--- src/rtl/trap_controller.sv ---
// Machine-mode trap sequencer: serialises mepc/mcause/mtval writes over one CSR port,
// reads mtvec (trap) or mepc (MRET) and issues a one-cycle PC redirect.
module trap_controller #(
   parameter int unsigned XLEN        = 32,
   parameter logic [11:0] ADDR_MTVEC  = 12'h305,
   parameter logic [11:0] ADDR_MEPC   = 12'h341,
   parameter logic [11:0] ADDR_MCAUSE = 12'h342,
   parameter logic [11:0] ADDR_MTVAL  = 12'h343
) (
   input  logic            clk,
   input  logic            reset_n,
   input  logic            trapped,
   input  logic [1:0]      trap_status,
   input  logic [XLEN-1:0] pc,
   input  logic [XLEN-1:0] fault_target,
   input  logic [XLEN-1:0] csr_read_data,
   output logic [11:0]     csr_read_address,
   output logic            csr_write_enable,
   output logic [11:0]     csr_write_address,
   output logic [XLEN-1:0] csr_write_data,
   output logic            trap_stall,
   output logic            pc_redirect,
   output logic [XLEN-1:0] redirect_target
);

   typedef enum logic [2:0] {
      IDLE, W_MEPC, W_MCAUSE, W_MTVAL, R_MTVEC, R_MEPC, REDIRECT
   } state_t;

   localparam logic [XLEN-1:0] ALIGN_MASK = {{(XLEN-2){1'b1}}, 2'b00};

   state_t          state;
   logic [XLEN-1:0] pc_l;
   logic [XLEN-1:0] fault_target_l;
   logic [1:0]      status_l;

   function automatic logic [XLEN-1:0] mcause_code(input logic [1:0] s);
      case (s)
         2'b00:   mcause_code = XLEN'(11);
         2'b01:   mcause_code = XLEN'(3);
         default: mcause_code = '0;
      endcase
   endfunction

   function automatic logic [XLEN-1:0] mtval_value(input logic [1:0] s,
                                                   input logic [XLEN-1:0] p,
                                                   input logic [XLEN-1:0] t);
      case (s)
         2'b01:   mtval_value = p;
         2'b10:   mtval_value = t;
         default: mtval_value = '0;
      endcase
   endfunction

   // Outputs are registered: each state's strobes/addresses are loaded on the edge that enters it.
   always_ff @(posedge clk or negedge reset_n) begin
      if (!reset_n) begin
         state             <= IDLE;
         pc_l              <= '0;
         fault_target_l    <= '0;
         status_l          <= '0;
         csr_read_address  <= '0;
         csr_write_enable  <= 1'b0;
         csr_write_address <= '0;
         csr_write_data    <= '0;
         pc_redirect       <= 1'b0;
         redirect_target   <= '0;
      end else begin
         csr_write_enable  <= 1'b0;
         csr_write_address <= '0;
         csr_write_data    <= '0;
         csr_read_address  <= '0;
         pc_redirect       <= 1'b0;
         case (state)
            IDLE: begin
               if (trapped) begin
                  pc_l           <= pc;
                  fault_target_l <= fault_target;
                  status_l       <= trap_status;
                  if (trap_status == 2'b11) begin
                     state            <= R_MEPC;
                     csr_read_address <= ADDR_MEPC;
                  end else begin
                     state             <= W_MEPC;
                     csr_write_enable  <= 1'b1;
                     csr_write_address <= ADDR_MEPC;
                     csr_write_data    <= pc & ALIGN_MASK;
                  end
               end
            end
            W_MEPC: begin
               state             <= W_MCAUSE;
               csr_write_enable  <= 1'b1;
               csr_write_address <= ADDR_MCAUSE;
               csr_write_data    <= mcause_code(status_l);
            end
            W_MCAUSE: begin
               state             <= W_MTVAL;
               csr_write_enable  <= 1'b1;
               csr_write_address <= ADDR_MTVAL;
               csr_write_data    <= mtval_value(status_l, pc_l, fault_target_l);
            end
            W_MTVAL: begin
               state            <= R_MTVEC;
               csr_read_address <= ADDR_MTVEC;
            end
            R_MTVEC, R_MEPC: begin
               state           <= REDIRECT;
               pc_redirect     <= 1'b1;
               redirect_target <= csr_read_data & ALIGN_MASK;
            end
            REDIRECT: state <= IDLE;
            default:  state <= IDLE;
         endcase
      end
   end

   assign trap_stall = (state == IDLE) ? trapped : 1'b1;

endmodule

--- config.mk ---
export PLATFORM = ihp-sg13g2
export DESIGN_NAME = trap_controller
export DESIGN_NICKNAME = d
export VERILOG_FILES = /design/src/rtl/trap_controller.sv
export SDC_FILE = /design/constraint.sdc
export NUM_CORES = 1
export LEC_CHECK = 0
export BUFFER_PORTS_ARGS = -buffer_cell sg13g2_buf_2
export CAP_MARGIN = 20
export CORE_MARGIN = 24
export CORE_UTILIZATION = 48
export CTS_BUF_LIST = sg13g2_buf_4 sg13g2_buf_8
export DETAILED_ROUTE_END_ITERATION = 7
export GPL_TIMING_DRIVEN = 0
export PLACE_DENSITY = 0.84
export SYNTH_ARGS = -nofsm -noshare
export SYNTH_HDL_FRONTEND = slang
export SYNTH_SLANG_ARGS = --single-unit
export TNS_END_PERCENT = 20
--- constraint.sdc ---
create_clock -name clk -period 1.8 [get_ports clk]
set_input_delay 0.45 -clock clk [delete_from_list [all_inputs] [get_ports clk]]
set_output_delay 0.45 -clock clk [all_outputs]
set_load 0.1 [all_outputs]
After elaboration in Yosys (flattened, before gate mapping). Index checks and enable logic that the tools add are counted.

Flip-flop bits (word level): 157. Input bits: 101. Output and inout bits: 91. Word-level logic and storage cells: 43.

Equal/unequal tests: 9. Muxes and demuxes: 19. Reduce and logical (&&, ||, !) cells: 5.

Operators with widths (count): $pmux 32 s3 (1); $mux 32 (2); $pmux 32 s2 (1); $mux 10 (4); $pmux 10 s3 (1); $pmux 12 s2 (1); $pmux 3 s5 (1); $pmux 4 s2 (1); $eq 3x2->1 const B (2); $eq 3x3->1 const B (2); $mux 3 (2); $eq 2x2->1 const B (2); $mux 1 (4); $reduce_or 2->1 (2); $eq 3x1->1 const B (1); $logic_not 3->1 (1); $eq 2x1->1 const B (1); $logic_not 2->1 (1); $ne 2x2->1 const B (1); $pmux 1 s2 (1); $reduce_and 2->1 (1).

Logic depth before layout (Yosys ltp). Gate-level depths: netlist (run 1).

Depth in word-level cells: 4. Depth in mapped cells: 6. Depth with buffers taken out: 4.

Worst setup path after synthesis (run 1). No wires, ideal clock.

Kind: register to output. From: register csr_write_address[8] (netlist name). To: output port csr_write_address[6]. Data arrival time: 876 ps. Required time: 1350 ps. Setup slack: 474 ps. Cell stages (with the launch flop): 2. Buffers on the path: 1. Path through: dfrbpq_1 -> buf_1.

RTL lines: to (decl) (line 19) `output logic [11:0] csr_write_address,`.

Worst setup path in the final report (run 1).
From: register state[0]. To: register pc_l[24].

Cells in the longest elaborated chain, start to end: 2.

RTL lines: from (decl) (line 32) `state_t state;`; from (signal assigned) (line 58) `state <= IDLE;`; from (signal assigned) (line 81) `state <= R_MEPC;`; from (signal assigned) (line 84) `state <= W_MEPC;`; $logic_not 3->1 (line 74) `case (state)`; $reduce_and 2->1 (no source line); to (signal assigned) (line 77) `pc_l <= pc;`; to (decl) (line 33) `logic [XLEN-1:0] pc_l;`.

No other way between the ends. A chain may end at the register's enable or synchronous reset.

==> flow_summary_export.csv, run 1 <==
group,metric,value,unit
global_route,first_global_vias,4520,
route,wire_per_inst,34.9,um
global_route,antenna_found_initial,0,
route,drt_wl_total,24.3,mm
timing,drv_fanout,1,
clock_network,hold_buffers,0,
final_layout,nets,791,
final_layout,antenna_cells,0,
yosys,netlist_instances,404,
die,tapCellCount,0,
clock_network,cts.sinks,138,
place,gp_routability_congestion,0.572,
yosys,yosysTopAreaCellShare,66.9,%
die,rows,37,
critical_path,worstPathArrival,1.73,ns
clock_network,cts.repair.resized,0,
yosys,synth_cell_types,24,
timing,max_freq,641,MHz
yosys,yosys.area.top_type,"dfrbpq_1",
clock_network,cts_tree,"built",
yosys,synth_xor_area_share,0.144,%
final_layout,fillerInstances,907,
die,core,20300,sq um
yosys,seq_area_frac_synth,66.9,%
die,initial_core_util,49.9,%
route,drcViolationCount,0,
power_and_ir_drop,p_leak,0.550,uW
flow_run,drv_cap,0,
global_route,grt_max_degree,17,
timing,rsz0062_at_grt,"no",
yosys,synth-simple-area-share,4.22,%
timing,slew_violations,0,
yosys,ys_ff_latch,138,
timing,fin_skew,0.00530,ns
worst_hold_path,min-delay-path-class,"reg -> reg",
yosys,synth_comb_area_leader,"multiplexers",
yosys,synth.area.mux_share,17.2,%
critical_path,required,1.97,ns
die,pin_count,192,
die,die_h,193,um
status,status,"complete, but fails checks",
timing,period_share,86.6,%
die,die_x,193,um
die,die-area,37300,sq um
critical_path,critical_path_class,"reg -> reg",
yosys,synth_area,10100,sq um
final_layout,drive_above_1_share,34.8,%
power_and_ir_drop,powerDensity,1110,nW/um^2
power_and_ir_drop,ir_drop,16.4,mV
yosys,avgSynthCellArea,25.0,sq um
clock_network,clkTransAtPathRegs,0.02,ns
critical_path,end_kind,"flip-flop",
route,dr.first_iter.drc_count,248,
route,via_per_inst,5.84,
yosys,synth_compound_area_share,6.75,%
yosys,synth_area_leaders,"dfrbpq_1, mux2_1, a22oi_1",
status,violations,"max-fanout violations",
clock_network,numCtsBuffers,49,
global_route,track_usage,8.72,%
clock_network,root_buffer,"buf_8",
global_route,overflow,0,
yosys,yosysWarnings,1,
timing,maxSlewHeadroom,87.7,%
final_layout,stdcell_count,698,
place,placed_cells,639,
critical_path,start_kind,"flip-flop",
route,first_pass_iters,4,
timing,min_period,1.56,ns
final_layout,areaGrowthSynthToFinish,31.9,%
route,antenna_left,0,
route,via_count,4078,
clock_network,cts_setup_buffers,0,
timing,hold_viol,0,
timing,whs,0.316,ns
timing,max_slew.worst_pin.slew,0.309,ns
timing,setup_viol,0,
place,port_buffers,173,
clock_network,clock_latency,0.29,ns
clock_network,clock_path_buffers,3,
clock_network,h-tree-depth,5,
critical_path,cp_max_fo,8,
place,hpwl,19.2,mm
global_route,grt_first_pass_wirelength,35.5,mm
-- sequential cells by signal, summed over array words and instances, names as in the netlist --
name / cells
csr_write_data: 32
fault_target_l: 32
pc_l: 32
redirect_target: 30
csr_read_address: 3
csr_write_address: 3
state: 3
status_l: 2
pc_redirect: 1
-- metrics by stage --
step / util [%] / setup WS, ns / area [sq um] / setup TNS, ns / power [uW]
detailed placement: 59.8 / -0.0369 / 12100 / -0.163 / 11800
CTS: 65.8 / 0.222 / 13300 / 0 / 14900
floorplan: - / 0.474 / 10200 / 0 / 10500
finish: 65.8 / 0.240 / 13300 / 0 / 14800
global placement: 58.2 / -0.516 / 11800 / -65.44 / 11600
global route: 65.8 / 0.145 / 13300 / 0 / 15400
-- layer usage --
metal / wire (um) / global-route usage [%] / vias up
Metal1: - / - / 2094
Metal3: 10200 / 12.9 / 88
Metal2: 13400 / 22.6 / 1896
Metal5: 0 / 0 / -
Metal4: 788 / 0.493 / 0
-- synth_stat cells --
cell and instances:
buf_2 8, o21ai_1 35, inv_1 2, and2_1 2
nor2_2 1, nand2_1 32, xnor2_1 1, or3_1 1
nor2_1 3, nand2_2 1, buf_16 2, or2_1 3
nor2b_2 3, and3_1 1, buf_4 6, a22oi_1 32
dfrbpq_1 138, nand3b_1 1, mux2_1 96, nor4_1 1
tielo 1, buf_1 30, nor2b_1 2, a21oi_1 2
-- cells in the final DEF, fill, tap and decap left out --
cell / synthesis / routed
or2_1: 3 / 3
buf_16: 2 / 2
a22oi_1: 32 / 32
nand3b_1: 1 / 1
tielo: 1 / 16
nor2_1: 3 / 3
inv_1: 2 / 12
nand2_1: 32 / 32
buf_2: 8 / 181
nor2b_2: 3 / 3
buf_1: 30 / 77
and2_1: 2 / 2
xnor2_1: 1 / 1
nor2_2: 1 / 1
nor4_1: 1 / 1
buf_4: 6 / 6
nand2_2: 1 / 1
dfrbpq_1: 138 / 138
or3_1: 1 / 1
buf_8: 0 / 49
mux2_1: 96 / 96
a21oi_1: 2 / 2
o21ai_1: 35 / 35
nor2b_1: 2 / 2
and3_1: 1 / 1
-- layout make-up --
type | count | area, sq um | share of cell area, %
plain buffers | 46 | 468 | 3.51
clock buffers | 49 | 1160 | 8.66
clock inverters | 10 | 54.4 | 0.408
inverters | 2 | 10.9 | 0.0816
multi-input cells | 217 | 2870 | 21.5
flip-flops and latches | 138 | 6760 | 50.7
tie cells | 16 | 116 | 0.870
repair buffers | 220 | 1910 | 14.3
-- worst max-delay path: stages (launching register included) --
cell and delay (ns):
dfrbpq_1 0.25, nor2b_2 0.07, nand2_1 0.05, buf_4 0.12, buf_16 0.08, buf_1 0.26
buf_16 0.15, buf_1 0.24, mux2_1 0.22
-- power breakdown --
| part | internal, uW | switching [uW] |
|---|---|---|
| Sequential | 6110 | 470 |
| Clock | 2000 | 1000 |
| Combinational | 1600 | 3620 |
-- cells by family after synthesis --
family          Yosys count
buf+inv                  48
other cells               1
mux                      96
flops                   138
simple gates             51
xor+xnor                  1
compound gates           69
-- worst paths after layout --
kind	slack (ns)	cells after the start	endpoint	from
max	0.24	8	pc_l[24]	state[0]
min	0.32	1	redirect_target[22]	redirect_target[22]
max reg2reg	0.24	8	pc_l[24]	state[0]
min reg2reg	0.32	1	redirect_target[22]	redirect_target[22]
max in group asynchronous	0.73	5	fault_target_l[23]	reset_n
min in group asynchronous	0.61	3	fault_target_l[25]	reset_n
No activity file was read; power rests on OpenSTA's default activity.
==> inputs of run 2 (changes only) <==
--- a/config.mk
+++ b/config.mk
@@ -7,6 +7,7 @@
 export LEC_CHECK = 0
 export BUFFER_PORTS_ARGS = -buffer_cell sg13g2_buf_2
 export CAP_MARGIN = 20
+export CORE_ASPECT_RATIO = 1.25
 export CORE_MARGIN = 24
 export CORE_UTILIZATION = 48
 export CTS_BUF_LIST = sg13g2_buf_4 sg13g2_buf_8
==> run 2 against run 1 <==
Compared with the run above:
- the flow still finishes with violations (max-fanout violations)
- sequential power about the same
- wire length down 1.0%
- flip-flop and latch count unchanged
- register-to-register slack worse by 0.04 ns
- fmax down 2.4%
==> flow_summary_export.csv, run 2 (synthesis gave the netlist of run 1 again) <==
group,metric,value,unit
status,status,"complete, but fails checks",
status,violations,"max-fanout violations",
final_layout,antenna_cells,0,
critical_path,worstPathArrival,1.77,ns
power_and_ir_drop,p_leak,0.565,uW
timing,max_slew.worst_pin.slew,0.327,ns
timing,min_period,1.60,ns
global_route,track_usage,8.65,%
clock_network,clock_latency,0.30,ns
final_layout,drive_above_1_share,35.0,%
clock_network,h-tree-depth,5,
critical_path,worstReg2RegEnd,"pc_l[25]",
global_route,grt_first_pass_wirelength,35.2,mm
timing,fin_skew,0.00900,ns
timing,whs,0.314,ns
critical_path,start_kind,"flip-flop",
clock_network,clock_path_buffers,3,
place,gp_routability_congestion,0.627,
clock_network,cts_setup_buffers,0,
die,initial_core_util,49.2,%
global_route,first_global_vias,4480,
global_route,overflow,0,
clock_network,cts_tree,"built",
clock_network,clkTransAtPathRegs,0.02,ns
worst_hold_path,min-delay-path-class,"reg -> reg",
place,placed_cells,636,
global_route,antenna_found_initial,0,
place,hpwl,19.1,mm
critical_path,endpoint,"pc_l[25]",
power_and_ir_drop,ir_drop,14.3,mV
route,via_count,4118,
place,port_buffers,173,
final_layout,reg_top3,"csr_write_data x32, fault_target_l x32, pc_l x32",
final_layout,final_core_util,64.7,%
route,antenna_left,0,
route,wire_per_inst,34.7,um
clock_network,numCtsBuffers,49,
timing,max_freq,626,MHz
timing,period_share,88.8,%
die,die_h,210,um
route,dr.first_iter.drc_count,222,
critical_path,r2r-start,"state[1]",
final_layout,nets,788,
timing,slew_violations,0,
die,core,20600,sq um
final_layout,layout_commonest_cell,"buf_2",
die,die-area,37400,sq um
die,pin_count,192,
die,rows,42,
route,drcViolationCount,0,
timing,rsz0062_at_grt,"no",
die,tapCellCount,0,
route,via_per_inst,5.93,
critical_path,end_kind,"flip-flop",
power_and_ir_drop,powerDensity,1110,nW/um^2
timing,maxSlewHeadroom,86.9,%
final_layout,stdcell_count,695,
route,drt_wl_total,24.1,mm
clock_network,cts.repair.resized,0,
critical_path,critPathLaunch,"state[1]",
timing,setup_viol,0,
clock_network,hold_buffers,0,
clock_network,cts.sinks,138,
final_layout,layout_common_cells,"buf_2, dfrbpq_1, mux2_1",
critical_path,cp_max_fo,8,
flow_run,drv_cap,0,
final_layout,areaGrowthSynthToFinish,31.7,%
die,die_x,178,um
timing,hold_viol,0,
clock_network,root_buffer,"buf_8",
route,first_pass_iters,4,
critical_path,r2r_slack,0.20,ns
power_and_ir_drop,finalPower,14800,uW
timing,drv_fanout,1,
global_route,grt_max_degree,17,
critical_path,required,1.97,ns
critical_path,critical_path_class,"reg -> reg",
critical_path,worstRegToRegCells,8,
[run 2: changes by cell type in the layout (fill, tap and decap cells not counted)]
cell / delta
buf_1: -3
[run 2: area by class of cell]
cell class / count / area [sq um]
sequential: 138 / 6760
multi-input combinational: 217 / 2870
timing repair buffer: 217 / 1890
fill: 948 / 7250
tie: 16 / 116
inverter: 2 / 10.9
clock buffer: 49 / 1160
clock inverter: 10 / 54.4
buffer: 46 / 468
[run 2: critical path, stage by stage (launching register included)]
cell	delay (ns)
dfrbpq_1	0.26
nor2_2	0.08
nand2_1	0.05
buf_4	0.12
buf_16	0.08
buf_1	0.25
buf_16	0.15
buf_1	0.25
mux2_1	0.23
[run 2: stage by stage]
step / setup WS [ns] / cell area [sq um] / setup TNS, ns
after floorplan: 0.474 / 10200 / 0
after detailed placement: -0.0603 / 12100 / -0.287
final: 0.202 / 13300 / 0
after CTS: 0.204 / 13300 / 0
after global placement: -0.510 / 11800 / -65.15
after global routing: 0.0965 / 13300 / 0
[run 2: worst min path at each step]
| stage | to | cells past startpoint | start |
|---|---|---|---|
| 5_1_grt | redirect_target[23] | 2 | csr_read_data[23] |
| 2_1_floorplan | pc_l[24] | 1 | pc_l[24] |
| 3_3_place_gp | redirect_target[18] | 1 | redirect_target[18] |
| 6_report | fault_target_l[25] | 1 | fault_target_l[25] |
| 4_1_cts | csr_write_data[4] | 3 | pc[4] |
| 3_5_place_dp | redirect_target[23] | 1 | redirect_target[23] |
[run 2: layer usage]
| metal | global-route usage [%] | wire (um) |
|---|---|---|
| Metal5 | 0 | 0 |
| Metal2 | 21.5 | 12500 |
| Metal3 | 13.5 | 10900 |
| Metal4 | 0.320 | 779 |
[run 2: power breakdown]
group / switching [uW] / total (uW) / internal [uW]
Clock: 977 / 2980 / 2000
Combinational: 3630 / 5230 / 1600
Sequential: 465 / 6570 / 6110
Total: 5070 / 14800 / 9710
